File: src/rtl/yutorina_bus_arbiter_pkg.sv
// rtl/yutorina_bus_arbiter_pkg.sv - shared bus definitions: master count, index width, arbiter states, reset values
package yutorina_bus_arbiter_pkg;

    localparam int N_MASTERS = 4;
    localparam int IDX_W     = 2;

    typedef logic [IDX_W-1:0] idx_t;

    typedef enum logic {
        IDLE  = 1'b0,
        OWNED = 1'b1
    } arb_state_t;

    // Bus read/write encoding on *_rw.
    localparam logic RW_READ  = 1'b1;
    localparam logic RW_WRITE = 1'b0;

    localparam arb_state_t             STATE_RST = IDLE;
    localparam idx_t                   PTR_RST   = '0;
    localparam logic [N_MASTERS-1:0]   GRNT_RST  = '1;
    localparam logic [N_MASTERS-1:0]   RDY_RST   = '1;

endpackage

File: src/rtl/yutorina_rr_pick.sv
// rtl/yutorina_rr_pick.sv - combinational 4-way round-robin search from a start index
//
// Ports:
//   req   in  N_MASTERS  active-high request vector
//   start in  IDX_W      first index examined; search wraps start, start+1, ...
//   valid out 1          some request was found
//   idx   out IDX_W      first requesting index in search order (start when none)
module yutorina_rr_pick
    import yutorina_bus_arbiter_pkg::*;
(
    input  logic [N_MASTERS-1:0] req,
    input  idx_t                 start,
    output logic                 valid,
    output idx_t                 idx
);

    idx_t cand;

    // Scan from the farthest offset down to offset 0 so the nearest
    // requester in search order is the last one written and therefore wins.
    always_comb begin
        valid = 1'b0;
        idx   = start;
        cand  = start;
        for (int i = N_MASTERS - 1; i >= 0; i--) begin
            cand = start + idx_t'(i);
            if (req[cand]) begin
                valid = 1'b1;
                idx   = cand;
            end
        end
    end

endmodule

File: src/rtl/yutorina_bus_arbiter.sv
// rtl/yutorina_bus_arbiter.sv - 4-master round-robin bus arbiter with shared slave bus mux
//
// Ports:
//   clk, rst                         clock, asynchronous active-high reset
//   m_req_[3:0]      in   active-low per-master request
//   m_grnt_[3:0]     out  active-low per-master grant (registered)
//   m_addr/m_as_/m_rw/m_w_data  in  per-master transaction signals
//   m_rdy_[3:0]      out  active-low per-master ready (owner sees s_rdy_)
//   m_r_data         out  slave read data broadcast to all masters
//   s_addr/s_as_/s_rw/s_w_data  out shared slave bus driven by the owner
//   s_rdy_, s_r_data in   slave ready (active-low) and read data
module yutorina_bus_arbiter
    import yutorina_bus_arbiter_pkg::*;
#(
    parameter int ADDR_W = 30,
    parameter int DATA_W = 32
) (
    input  logic                              clk,
    input  logic                              rst,
    input  logic [N_MASTERS-1:0]              m_req_,
    output logic [N_MASTERS-1:0]              m_grnt_,
    input  logic [N_MASTERS-1:0][ADDR_W-1:0]  m_addr,
    input  logic [N_MASTERS-1:0]              m_as_,
    input  logic [N_MASTERS-1:0]              m_rw,
    input  logic [N_MASTERS-1:0][DATA_W-1:0]  m_w_data,
    output logic [N_MASTERS-1:0]              m_rdy_,
    output logic [DATA_W-1:0]                 m_r_data,
    output logic [ADDR_W-1:0]                 s_addr,
    output logic                              s_as_,
    output logic                              s_rw,
    output logic [DATA_W-1:0]                 s_w_data,
    input  logic                              s_rdy_,
    input  logic [DATA_W-1:0]                 s_r_data
);

    arb_state_t           state, state_n;
    idx_t                 owner, owner_n;
    idx_t                 ptr, ptr_n;
    logic [N_MASTERS-1:0] grnt_n;

    idx_t                 pick_start;
    logic                 pick_valid;
    idx_t                 pick_idx;

    // IDLE searches from the round-robin pointer; on release the search
    // starts just past the old owner, so the old owner comes last and a
    // one-cycle release hands the bus away whenever anyone else waits.
    assign pick_start = (state == IDLE) ? ptr : owner + idx_t'(1);

    yutorina_rr_pick u_pick (
        .req   (~m_req_),
        .start (pick_start),
        .valid (pick_valid),
        .idx   (pick_idx)
    );

    always_ff @(posedge clk or posedge rst) begin
        if (rst) begin
            state   <= STATE_RST;
            owner   <= PTR_RST;
            ptr     <= PTR_RST;
            m_grnt_ <= GRNT_RST;
        end else begin
            state   <= state_n;
            owner   <= owner_n;
            ptr     <= ptr_n;
            m_grnt_ <= grnt_n;
        end
    end

    always_comb begin
        state_n = state;
        owner_n = owner;
        ptr_n   = ptr;
        case (state)
            IDLE: begin
                if (pick_valid) begin
                    state_n = OWNED;
                    owner_n = pick_idx;
                end
            end
            OWNED: begin
                if (m_req_[owner]) begin
                    ptr_n = owner + idx_t'(1);
                    if (pick_valid) begin
                        owner_n = pick_idx;
                    end else begin
                        state_n = IDLE;
                    end
                end
            end
            default: begin
                state_n = IDLE;
            end
        endcase
        // Grant is computed from the next state so the register holds
        // exactly one low bit while owned and all ones when idle.
        grnt_n = GRNT_RST;
        if (state_n == OWNED) begin
            grnt_n[owner_n] = 1'b0;
        end
    end

    always_comb begin
        s_addr   = '0;
        s_as_    = 1'b1;
        s_rw     = RW_READ;
        s_w_data = '0;
        m_rdy_   = RDY_RST;
        if (state == OWNED) begin
            s_addr         = m_addr[owner];
            s_as_          = m_as_[owner];
            s_rw           = m_rw[owner];
            s_w_data       = m_w_data[owner];
            m_rdy_[owner]  = s_rdy_;
        end
    end

    assign m_r_data = s_r_data;

endmodule

File: config.mk
export PLATFORM = asap7
export DESIGN_NAME = yutorina_bus_arbiter
export DESIGN_NICKNAME = d
export VERILOG_FILES = /design/src/rtl/yutorina_bus_arbiter_pkg.sv /design/src/rtl/yutorina_rr_pick.sv /design/src/rtl/yutorina_bus_arbiter.sv
export SDC_FILE = /design/constraint.sdc
export NUM_CORES = 1
export LEC_CHECK = 0
export BUFFER_PORTS_ARGS = -buffer_cell BUFx3_ASAP7_75t_R
export CAP_MARGIN = 20
export CORE_MARGIN = 1.2
export CORE_UTILIZATION = 39
export CORNER = TC
export DETAILED_ROUTE_END_ITERATION = 6
export GPL_TIMING_DRIVEN = 0
export PLACE_DENSITY_LB_ADDON = 0.3
export SYNTH_ARGS = -nofsm -noshare
export SYNTH_HDL_FRONTEND = slang
export SYNTH_SLANG_ARGS = --single-unit
export TNS_END_PERCENT = 100
File: constraint.sdc
# times in ps, capacitances in fF
create_clock -name clk -period 355 [get_ports clk]
set_input_delay 35.5 -clock clk [delete_from_list [all_inputs] [get_ports clk]]
set_output_delay 35.5 -clock clk [all_outputs]
set_load 0.5 [all_outputs]
# ---- After elaboration in Yosys (flattened, before gate mapping)
# Cells that the tools add are included.
dict set report totals {
  register_bits 9
  inputBits 295
  output_inout_bits 104
  elab_cells 67
}
dict set report op_classes {
  add_sub_neg 4
  order_cmp 8
  mux 43
  n_bitwise 5
  n_reduce_logical 3
}
# op n
set ops {}
lappend ops {{binary-select mux 32 bit (select 2 bit)} 1}
lappend ops {{2-to-1 mux 32 bit} 2}
lappend ops {{binary-select mux 30 bit (select 2 bit)} 1}
lappend ops {{2-to-1 mux 30 bit} 2}
lappend ops {{< comparator 2 x 3 -> 1 bit (second input constant)} 6}
lappend ops {{2-to-1 mux 1 bit} 17}
lappend ops {{binary-select mux 1 bit (select 2 bit)} 7}
lappend ops {{2-to-1 mux 2 bit} 7}
lappend ops {{inverter 4 bit} 3}
lappend ops {{2-to-1 mux 4 bit} 2}
lappend ops {{adder 2 x 1 -> 2 bit (second input constant)} 2}
lappend ops {{adder 2 bit (second input constant)} 2}
lappend ops {{demux 1 bit (select 2 bit)} 2}
lappend ops {{greater-or-equal comparator 2 x 1 -> 1 bit (second input constant)} 2}
lappend ops {{OR 4 bit} 1}
lappend ops {{case mux 2 bit (2 select lines)} 1}
lappend ops {{logical AND 1 bit} 2}
lappend ops {{case mux 1 bit (2 select lines)} 1}
lappend ops {{AND reduction 2 bit} 1}
lappend ops {{inverter 1 bit} 1}

# ---- Logic depth before layout (Yosys ltp)
# Gate-level depths: netlist (run 1).
dict set report depth {
  ltp_word 18
  mapped_depth 7
  ltp_nobuf 6
}

# ---- Modules after synthesis
# A second synthesis (run 1) with hierarchy kept.
dict set report hier_totals {
  hier_cells 547
  area_unflattened_um2 51.584
}
# mod instances cells_per_inst area_each_um2 seq_area_each_um2
set modules_own_cells {}
lappend modules_own_cells {yutorina_bus_arbiter 1 529 49.762 3.412}
lappend modules_own_cells {yutorina_rr_pick 1 18 1.822 0.000}

# ---- Worst setup path after synthesis (run 1)
# OpenSTA, ideal clock, no wires.
dict set report synth_timing {
  path_type {register to output}
  startpoint {register owner[0]}
  endpoint {output port s_addr[12]}
  arrival_ps 267.4
  t_required_ps 319.5
  path_slack_ps 52.1
  path_stages_with_launch 8
  path_buffers 4
  path_cell_list {DFFASRHQNx1 BUFx3 BUFx2 BUFx2 BUFx2 AND2x2 AO21x1 OA211x2}
}
dict set report synth_via {
  elab_chain_len 3
}
# item line_no
set synth_rtl {}
lappend synth_rtl {{start, declared} yutorina_bus_arbiter.sv:37} ;# idx_t owner, owner_n;
lappend synth_rtl {{start signal, assigned} yutorina_bus_arbiter.sv:65} ;# owner <= owner_n;
lappend synth_rtl {{binary-select mux 30 bit (select 2 bit)} yutorina_bus_arbiter.sv:111} ;# s_addr = m_addr[owner];
lappend synth_rtl {{2-to-1 mux 30 bit (not written as such)} yutorina_bus_arbiter.sv:111}
lappend synth_rtl {{2-to-1 mux 30 bit} yutorina_bus_arbiter.sv:110} ;# if (state == OWNED) begin
lappend synth_rtl {{end, declared} yutorina_bus_arbiter.sv:28} ;# output logic [ADDR_W-1:0] s_addr,
# No other way between the ends. The select of a mux whose other input is x is not followed.

# ---- Worst setup path in the final report (run 1)
dict set report layout_timing {
  startpoint {register owner[0]}
  endpoint {output port s_w_data[20]}
}
dict set report layout_via {
  elab_chain_len 3
}
# item line_no
set layout_rtl {}
lappend layout_rtl {{binary-select mux 32 bit (select 2 bit)} yutorina_bus_arbiter.sv:114} ;# s_w_data = m_w_data[owner];
lappend layout_rtl {{2-to-1 mux 32 bit (not written as such)} yutorina_bus_arbiter.sv:114}
lappend layout_rtl {{2-to-1 mux 32 bit} yutorina_bus_arbiter.sv:110}
lappend layout_rtl {{end, declared} yutorina_bus_arbiter.sv:31} ;# output logic [DATA_W-1:0] s_w_data,
# No other way between the ends. The select of a mux whose other input is x is not followed.

==> results of run 1 <==
-- layer usage --
metal	part of all wire, %	global-route usage (%)	up-vias
M1	-	-	2590
M2	31	27.2	3147
M3	38	23.1	688
M4	17	7.84	285
M5	13	10.0	6
M6	0	0	0
M7	0	0	-
-- cells in the mapped netlist (3+ instances only) --
cell type | number | area share, %
AO221x1 | 3 | 0.85
DFFASRHQNx1 | 9 | 6.6
INVx1 | 14 | 1.2
OA21x2 | 7 | 1.4
NAND2x1 | 14 | 2.4
OR4x1 | 5 | 0.99
OR3x1 | 3 | 0.51
AND2x2 | 129 | 22
AO21x1 | 130 | 22
OA211x2 | 64 | 15
BUFx2 | 83 | 12
OR2x2 | 64 | 11
-- logic make-up after synthesis --
family | count (synthesis)
flip-flops | 9
XOR/XNOR | 1
buffers and inverters | 99
AND/OR/NAND/NOR | 223
other | 1
AO/OA/AOI/OAI | 211
-- flip-flops by register name, indices dropped and copies added, names as in the netlist --
| register | cells |
|---|---|
| m_grnt_ | 4 |
| owner | 2 |
| ptr | 2 |
| state | 1 |
-- critical path, delay by kind of cell (launching register included) --
family | cells | cell delay, ps
flops | 1 | 65
simple gates | 2 | 48
compound gates | 2 | 58
buf+inv | 4 | 88
-- stage by stage --
step                      hold WS [ps]  setup WS [ps]
after global routing              6.24          0.640
after floorplan                   35.5           52.1
final                             4.64           11.0
after global placement            55.4          -2.45
after CTS                         4.47           1.54
after detailed placement          55.7          -3.51
-- final cells by class --
class | count | share of cell area (%)
multi-input cells | 435 | 46.8
repair buffers | 367 | 36.6
plain buffers | 85 | 8.38
flip-flops and latches | 9 | 3.89
well taps | 82 | 2.73
inverters | 14 | 0.699
tie cells | 9 | 0.449
clock buffers | 4 | 0.432
-- power breakdown --
part	switching [mW]	internal, mW	leakage, nW
Sequential	0.00827	0.0501	1.73
Combinational	0.504	0.863	82.1
Clock	0.0108	0.0179	0.426
-- timing repair --
action,CTS,global route
gates cloned,0,0
pin swaps,0,0
setup buffers,3,0
resized for setup,23,21
endpoints found under the setup margin,68,60
-- worst paths after layout --
kind	end	from
max in group asynchronous	m_grnt_[1]	rst
max	s_w_data[20]	owner[0]
min reg2reg	ptr[1]	ptr[1]
max reg2reg	m_grnt_[2]	owner[0]
min in group clk	m_grnt_[1]	m_req_[1]
min	state	rst
-- placed cells by master, fill, tap and decap left out, types with 2 or more instances in the layout --
| cell type | Yosys | final |
|---|---|---|
| AND3x1 | 2 | 2 |
| OA21x2 | 7 | 7 |
| AND2x2 | 129 | 129 |
| BUFx4 | 0 | 3 |
| AO221x1 | 3 | 3 |
| BUFx3 | 1 | 376 |
| TIEHIx1 | 1 | 9 |
| NOR2x1 | 2 | 2 |
| OR2x2 | 64 | 64 |
| INVx1 | 14 | 14 |
| BUFx4f | 0 | 9 |
| AO21x1 | 130 | 130 |
| BUFx6f | 1 | 6 |
| DFFASRHQNx1 | 9 | 9 |
| OR3x1 | 3 | 3 |
| OA211x2 | 64 | 64 |
| OR4x1 | 5 | 5 |
| NAND3x1 | 2 | 2 |
| NAND2x1 | 14 | 14 |
| BUFx2 | 83 | 61 |
==> results.md, run 1 <==
* Status: finished, final reports clean
* # hold bufs at CTS at 0
* Simple-Gate Fraction of Synth Area at 38.5%
* Inserted Diodes at 0
* R2R Setup Slk at 60 ps
* Vias in the first global route at 6494
* CTS clk-pin slew, worst paths at 14 ps
* Worst Tran Pin Value at 90.6 ps
* # IOs at 399
* Worst Skew at 1.25 ps
* Peak VDD IR at 0.00447 V
* Initial DRC Count at 136
* Critical path fanouts, max at 10
* Detailed Route WL at 2290 um
* DRC viols at 0
* M4 wire len at 387 um
* M3 wire len at 875 um
* Post-DRT Antenna Nets at 0
* Global Route Usage Sum at 13.6%
* Final core utilization at 69.5%
* FILL cells at 771
* GPL Wtd Cong at 0.567
* Core ar. at 126 um^2
* Leak Pwr at 84.2 nW
* Buffers on Ports at 364
* Placed inst area at 85.9 um^2
* Worst path slowest cell: DFFASRHQNx1
* Vias at 6716
* Placed Instances at 998
* Layout cell share with drive strength beyond 1 at 78.3%
* Clock Root Buffer: BUFx4
* Hold Vio Cnt, Final at 0
* Non-Filler Instances at 1005
* WL M2 at 718 um
* Critical path cell sequence: BUFx6f -> BUFx3 -> BUFx3 -> AND2x2 -> AO21x1 -> OR2x2 -> OA211x2 -> BUFx3
* Crit-path max cell delay at 65 ps
* Tightest Hold Check Type: primary input to async pin
* Remaining global-route overflow at 0
* Clk buf depth at 2
* Complex-gate fraction of the synthesized area at 41.0%
* Pwr Total at 1.45 mW
* Die width at 13.9 um
* Multi-input gate area at 41.0 um^2
* Final max-slew violation count at 0
* Avg Inst Size Synth at 0.0944 um^2
* Die area at 193 um^2
* Area grow syn2layout at 70.7%
* Worst-skew pair later-pin latency at 47 ps
* Initial Util at 40.7%
* Critical Path Source Type: flip-flop
* Ys flop type: DFFASRHQNx1
* Endpoint type of the worst setup path: output port
* Yosys reg bits at 9
* Cell repeated most along the worst path: BUFx3
* Cells after synthesis at 544
* FP Rows at 41
* Critical Path RT at 320 ps
* Final setup violation count at 0
* Area share of xor/xnor cells in the synthesized design at 0.312%
* Setup TNS at 0 ps
* Largest net degree at the start of global routing at 11
* Post-synthesis adder-cell area fraction at 0%
* Crit Path Class: flip-flop to output port
* RSZ-0062 raised after global routing: false
* Sinks on Clock Net at 9
* 1st-pass router iterations at 5
* Post-synth ARST share at 100%
* P per Cell Area at 16600 nW/um^2
* Yosys cell types at 28
* Final Cell Area at 87.7 um^2
* Relative slew slack at 71.7%
* DR vias/cell at 6.68
* F_max at 2910 MHz
* DR WL/cell at 2.28 um
* R2R cell count at 8
* Tmin final at 344 ps
* Critical Path AT at 309 ps
* Post-Synthesis Cell Area at 51.4 um^2
* Nets at 1219
* Main combinational cell family by area after synthesis: compound AO/OA/AOI/OAI gates
* Die Ht at 13.9 um
* Crit share post-route at 96.9%
* Sequential cell area at 3.41 um^2
* TritonCTS Buffers at 3
* DP Wirelength at 1980 um
* First-pass GRT wire length at 3370 um
* Max cap viols at 0
* CTS tree: built
* Number of warnings issued by yosys at 1
* H-tree depth at 1
* Seq/Total Area, Yosys at 6.64%
No activity file was read; power rests on OpenSTA's default activity.
==> inputs of run 2 (changes only) <==
--- a/config.mk
+++ b/config.mk
@@ -5,14 +5,15 @@
 export SDC_FILE = /design/constraint.sdc
 export NUM_CORES = 1
 export LEC_CHECK = 0
-export BUFFER_PORTS_ARGS = -buffer_cell BUFx3_ASAP7_75t_R
 export CAP_MARGIN = 20
-export CORE_MARGIN = 1.2
-export CORE_UTILIZATION = 39
+export CORE_AREA = 1.2 1.2 12.4 12.6
 export CORNER = TC
 export DETAILED_ROUTE_END_ITERATION = 6
+export DIE_AREA = 0 0 13.6 13.8
+export DONT_BUFFER_PORTS = 1
 export GPL_TIMING_DRIVEN = 0
 export PLACE_DENSITY_LB_ADDON = 0.3
+export SLEW_MARGIN = 20
 export SYNTH_ARGS = -nofsm -noshare
 export SYNTH_HDL_FRONTEND = slang
 export SYNTH_SLANG_ARGS = --single-unit
==> results.md, run 2 (same netlist as run 1, synthesis figures left out) <==
* Status: finished, final reports clean
* 1st-pass router iterations at 4 (-1)
* Setup ws final at 9.79 ps (-1.21 ps)
* GPL Wtd Cong at 0.577 (+1.7%)
* Biggest register: m_grnt_
* Buffers on Ports at 0 (-100%)
* Clock Root Buffer: BUFx4
* Comb pwr share at 91.5% (-2.5 points)
* WL M2 at 589 um (-18%)
* Crit share post-route at 97.2% (+0.34 points)
* DR WL/cell at 3.14 um (+38%)
* Largest register FFs at 4 (unchanged)
* Placed Instances at 634 (-36%)
* M3 wire len at 782 um (-11%)
* Internal Pwr Total at 686 uW (-26%)
* TritonCTS Buffers at 3 (unchanged)
* # IOs at 399 (unchanged)
* Critical Path Source Type: flip-flop
* Final max-slew violation count at 0 (unchanged)
* Switching part of the total at 40.2% (+4.3 points)
* Largest registers: m_grnt_ x4, owner x2, ptr x2
* Tightest Hold Check Type: primary input to async pin
* Critical Path RT at 320 ps (about the same)
* Sequential cell area at 3.41 um^2 (unchanged)
* F_max at 2900 MHz (-0.35%)
* Endpoint type of the worst setup path: output port
* Relative slew slack at 71.1% (-0.56 points)
* M4 wire len at 390 um (+0.78%)
* Initial DRC Count at 224 (+65%)
* Clock Power Share at 3.4% (+1.4 points)
* Clk buf depth at 2 (unchanged)
* Detailed Route WL at 2010 um (-12%)
* Leak Pwr at 45.9 nW (-45%)
* P per Cell Area at 20700 nW/um^2 (+25%)
* Hold Vio Cnt, Final at 0 (unchanged)
* Die area at 188 um^2 (-2.5%)
* Core ar. at 123 um^2 (-2.4%)
* Post-DRT Antenna Nets at 0 (unchanged)
* Reg power frac at 5.1% (+1.1 points)
* Non-Filler Instances at 642 (-36%)
* Largest net degree at the start of global routing at 20 (+9)
* FP Rows at 41 (unchanged)
* Dpl ws at 4.15 ps (+7.66 ps)
* Inserted Diodes at 0 (unchanged)
* Die Ht at 13.8 um (-0.55%)
* Critical path fanouts, max at 19 (+9)
* Crit Path Class: flip-flop to output port
* Worst-skew pair later-pin latency at 48 ps (about the same)
* Remaining global-route overflow at 0 (unchanged)
* Max cap viols at 0 (unchanged)
* H-tree depth at 1 (unchanged)
* DR vias/cell at 8.20 (+23%)
* FILL cells at 679 (-12%)
* CTS clk-pin slew, worst paths at 16 ps (+2 ps)
* Vias in the first global route at 5096 (-22%)
* Sinks on Clock Net at 9 (unchanged)
* Final core utilization at 45.0% (-24 points)
* R2r startpoint: owner[0]
* Nets at 856 (-30%)
* Commonest non-fill, non-tap cell in the layout: AO21x1
* Multi-input gate area at 41.0 um^2 (unchanged)
* Most frequent cells in the layout: AO21x1, AND2x2, BUFx2
* Critical Path AT at 310 ps (about the same)
* Worst Skew at 2.02 ps (+0.776 ps)
* Initial Util at 41.7% (+0.99 points)
* Tmin final at 345 ps (+1.21 ps)
* DP Wirelength at 1750 um (-12%)
* R2R cell count at 7 (-1)
* Final setup violation count at 0 (unchanged)
* Pwr Total at 1.15 mW (-21%)
* Switching power at 462 uW (-12%)
* Vias at 5265 (-22%)
* Die width at 13.6 um (-2.0%)
* R2R Setup Slk at 53 ps (-7 ps)
* First-pass GRT wire length at 2830 um (-16%)
* CTS tree: built
* Layout cell share with drive strength beyond 1 at 64.3% (-14 points)
* Peak VDD IR at 0.00854 V (+91%)
* Reg-to-reg endpoint: m_grnt_[2]
* DRC viols at 0 (unchanged)
* Worst Tran Pin Value at 92.3 ps (+1.78 ps)
* Global Route Usage Sum at 11.8% (-1.8 points)
* Area grow syn2layout at 7.89%
run 2: changes by cell type in the layout (fill, tap and decap cells not counted):
| cell | change |
|---|---|
| BUFx10 | +1 |
| BUFx12f | -1 |
| BUFx2 | +5 |
| BUFx3 | -358 |
| BUFx4f | -8 |
| BUFx6f | -2 |
run 2: critical path: stages, from the launching register on:
cell and delay [ps]:
DFFASRHQNx1 69, BUFx6f 28, BUFx3 28, BUFx4f 32, AND2x2 27, AO21x1 21
AO221x1 28, AO21x1 23
run 2: stage by stage:
| stage | TNS (ps) | instance area, um^2 | hold WS (ps) |
|---|---|---|---|
| after floorplan | 0 | 51.7 | 35.5 |
| after global placement | 0 | 54.1 | 40.0 |
| after detailed placement | 0 | 54.1 | 40.5 |
| after CTS | 0 | 55.0 | 5.20 |
| after global routing | -0.0601 | 55.4 | 6.08 |
| final | 0 | 55.4 | 4.33 |
run 2: area by class of cell:
class,count,share of cell area (%)
flip-flops and latches,9,6.16
multi-input cells,435,74.0
clock buffers,4,0.921
tie cells,9,0.710
well taps,82,4.31
inverters,14,1.10
repair buffers,5,0.763
plain buffers,84,12.0
run 2: power groups by stage:
stage / combinational [mW] / clock [mW] / sequential (mW)
3_5_place_dp: 1.02 / 0 / 0.0607
4_1_cts: 1.04 / 0.0387 / 0.0585
2_1_floorplan: 0.904 / 0 / 0.0589
6_report: 1.05 / 0.0388 / 0.0587
5_1_grt: 1.10 / 0.0402 / 0.0594
3_3_place_gp: 1.01 / 0 / 0.0604
run 2: worst max-delay path by stage:
stage                   from      endpoint  slack [ps]  cells past startpoint
finish              owner[0]          s_rw          10                      7
global route        owner[0]  s_w_data[23]       -0.06                      7
CTS                 owner[0]    s_addr[15]         0.6                      7
detailed placement  owner[0]     s_addr[6]           4                      7
global placement    owner[0]    s_addr[15]           6                      7
floorplan           owner[0]    s_addr[12]          52                      7
run 2: what timing repair did:
action | CTS | global route
endpoints found under the setup margin | 68 | 60
pin swaps | 0 | 0
endpoints found under the hold margin | 9 | 0
setup buffers | 1 | 3
hold buffers | 1 | 0
gates resized for setup | 14 | 10
run 2: metal layers:
| metal | GRT usage [%] | part of all wire [%] |
|---|---|---|
| M2 | 22.7 | 29 |
| M3 | 20.6 | 39 |
| M4 | 8.00 | 19 |
| M5 | 7.66 | 12 |
| M6 | 0 | 0 |
| M7 | 0 | 0 |
==> inputs of run 3 (changes only) <==
--- a/config.mk
+++ b/config.mk
@@ -12,7 +12,8 @@
 export DIE_AREA = 0 0 13.6 13.8
 export DONT_BUFFER_PORTS = 1
 export GPL_TIMING_DRIVEN = 0
-export PLACE_DENSITY_LB_ADDON = 0.3
+export PLACE_DENSITY = 0.68
+export SETUP_SLACK_MARGIN = 30.0
 export SLEW_MARGIN = 20
 export SYNTH_ARGS = -nofsm -noshare
 export SYNTH_HDL_FRONTEND = slang
==> results.md, run 3 (same netlist as run 1, synthesis figures left out) <==
* CTS clk-pin slew, worst paths at 15 ps (about the same)
* GPL Wtd Cong at 0.575 (-0.40%)
* Detailed Route WL at 2070 um (+2.7%)
* 1st-pass router iterations at 5 (+1)
* Initial Util at 41.7% (unchanged)
* Core ar. at 123 um^2 (unchanged)
* Die width at 13.6 um (unchanged)
* Final setup violation count at 0 (unchanged)
* Critical Path RT at 320 ps (about the same)
* TritonCTS Buffers at 3 (unchanged)
* Largest register FFs at 4 (unchanged)
* DP Wirelength at 1750 um (about the same)
* Sinks on Clock Net at 9 (unchanged)
* Clock Root Buffer: BUFx4
* Crit share post-route at 91.0% (-6.2 points)
* Tightest Hold Check Type: primary input to async pin
* FP Rows at 41 (unchanged)
* Die Ht at 13.8 um (unchanged)
* Vias in the first global route at 5189 (+1.8%)
* R2R cell count at 9 (+2)
* Inserted Diodes at 0 (unchanged)
* # IOs at 399 (unchanged)
* Critical Path Source Type: flip-flop
* Largest registers: m_grnt_ x4, owner x2, ptr x2
* Layout cell share with drive strength beyond 1 at 65.0% (+0.68 points)
* Commonest non-fill, non-tap cell in the layout: AO21x1
* RSZ-0062 raised after global routing: true
* Nets at 864 (+0.93%)
* Tmin final at 323 ps (-22.2 ps)
* R2R Setup Slk at 35 ps (-18 ps)
* Remaining global-route overflow at 0 (unchanged)
* Vias at 5366 (+1.9%)
* DR vias/cell at 8.26 (+0.66%)
* Initial DRC Count at 139 (-38%)
* Leak Pwr at 52.3 nW (+14%)
* Relative slew slack at 71.9% (+0.72 points)
* CTS tree: built
* Biggest register: m_grnt_
* Worst Skew at 1.95 ps (-0.0736 ps)
* DR WL/cell at 3.18 um (+1.5%)
* Critical path fanouts, max at 10 (-9)
* Crit Path Class: flip-flop to output port
* H-tree depth at 1 (unchanged)
* Worst-skew pair later-pin latency at 48 ps (about the same)
* Die area at 188 um^2 (unchanged)
* F_max at 3100 MHz (+6.9%)
* DRC viols at 0 (unchanged)
* Max cap viols at 0 (unchanged)
* Multi-input gate area at 41.2 um^2 (+0.57%)
* Global Route Usage Sum at 12.1% (+0.27 points)
* Crit. Startpoint: owner[0]
* Hold Vio Cnt, Final at 0 (unchanged)
* Status: finished, final reports clean
* Endpoint type of the worst setup path: output port
* Worst Tran Pin Value at 90.0 ps (-2.30 ps)
* Area grow syn2layout at 15.4%
* Clk buf depth at 2 (unchanged)
* R2r startpoint: owner[0]
* Critical path capture point: s_w_data[29]
* Setup TNS at 0 ps (unchanged)
* Sequential cell area at 3.41 um^2 (unchanged)
* Final core utilization at 48.2% (+3.1 points)
* Final max-slew violation count at 0 (unchanged)
* Post-DRT Antenna Nets at 0 (unchanged)
* Largest net degree at the start of global routing at 11 (-45%)
* Buffers on Ports at 0 (unchanged)
* Most frequent cells in the layout: AO21x1, AND2x2, OA211x2, OR2x2, BUFx2
* FILL cells at 661 (-2.7%)
* P per Cell Area at 21800 nW/um^2 (+5.5%)
* Reg-to-reg endpoint: m_grnt_[2]
* Peak VDD IR at 0.0106 V (+24%)
* Critical Path AT at 288 ps (-22 ps)
* First-pass GRT wire length at 2900 um (+2.4%)
run 3: how the worst min path moves through the flow:
| stage | start | endpoint | slack [ps] | cells after the start |
|---|---|---|---|---|
| 2_1_floorplan | rst | owner[0] | 35 | 1 |
| 3_3_place_gp | rst | owner[0] | 39 | 1 |
| 3_5_place_dp | rst | owner[0] | 40 | 1 |
| 4_1_cts | rst | owner[0] | 5 | 2 |
| 5_1_grt | rst | owner[0] | 6 | 2 |
| 6_report | rst | owner[0] | 4 | 2 |
run 3: area by class of cell:
type | count | area share, %
Inverter | 14 | 1.06
Clock buffer | 4 | 0.861
Sequential cell | 9 | 5.75
Multi-Input combinational cell | 435 | 69.6
Timing Repair Buffer | 12 | 2.31
Buffer | 85 | 15.8
Tie cell | 9 | 0.664
Tap cell | 82 | 4.03
run 3: worst max-delay path, stage by stage (launching register included):
cell	delay [ps]
DFFASRHQNx1	65
BUFx6f	29
BUFx12f	22
BUFx12f	19
AND2x2	20
AO21x1	23
OR2x2	23
OA211x2	36
run 3: what timing repair did:
action / 4_1_cts / 5_1_grt
cloned: 0 / 3
endpoints found under the setup margin: 68 / 64
pin swaps: 0 / 7
endpoints found under the hold margin: 9 / 0
setup buffers: 5 / 3
hold buffers: 1 / 0
gates resized for setup: 52 / 48
run 3: metrics by stage:
stage	worst slack (ps)	instance area [um^2]	hold slack, ps	std cells	power [mW]
global route	25.6	59.3	6.43	650	1.35
floorplan	52.1	51.7	35.5	552	0.963
detailed placement	0.326	54.1	39.5	634	1.09
finish	32.0	59.3	4.22	650	1.30
CTS	26.7	56.5	4.92	644	1.20
global placement	3.69	54.1	39.3	634	1.08
run 3: report_power, final:
part / switching, mW / internal, mW
sequential: 0.00824 / 0.0501
clock: 0.0112 / 0.0269
combinational: 0.478 / 0.721
total: 0.497 / 0.798
run 3: routing by layer:
metal	vias to the layer above	GRT usage, %	routed length [um]
M1	1880	-	-
M7	-	0	0
M3	678	21.2	810
M2	2545	23.6	612
M5	4	7.66	258
M6	0	0	0
M4	259	7.76	388
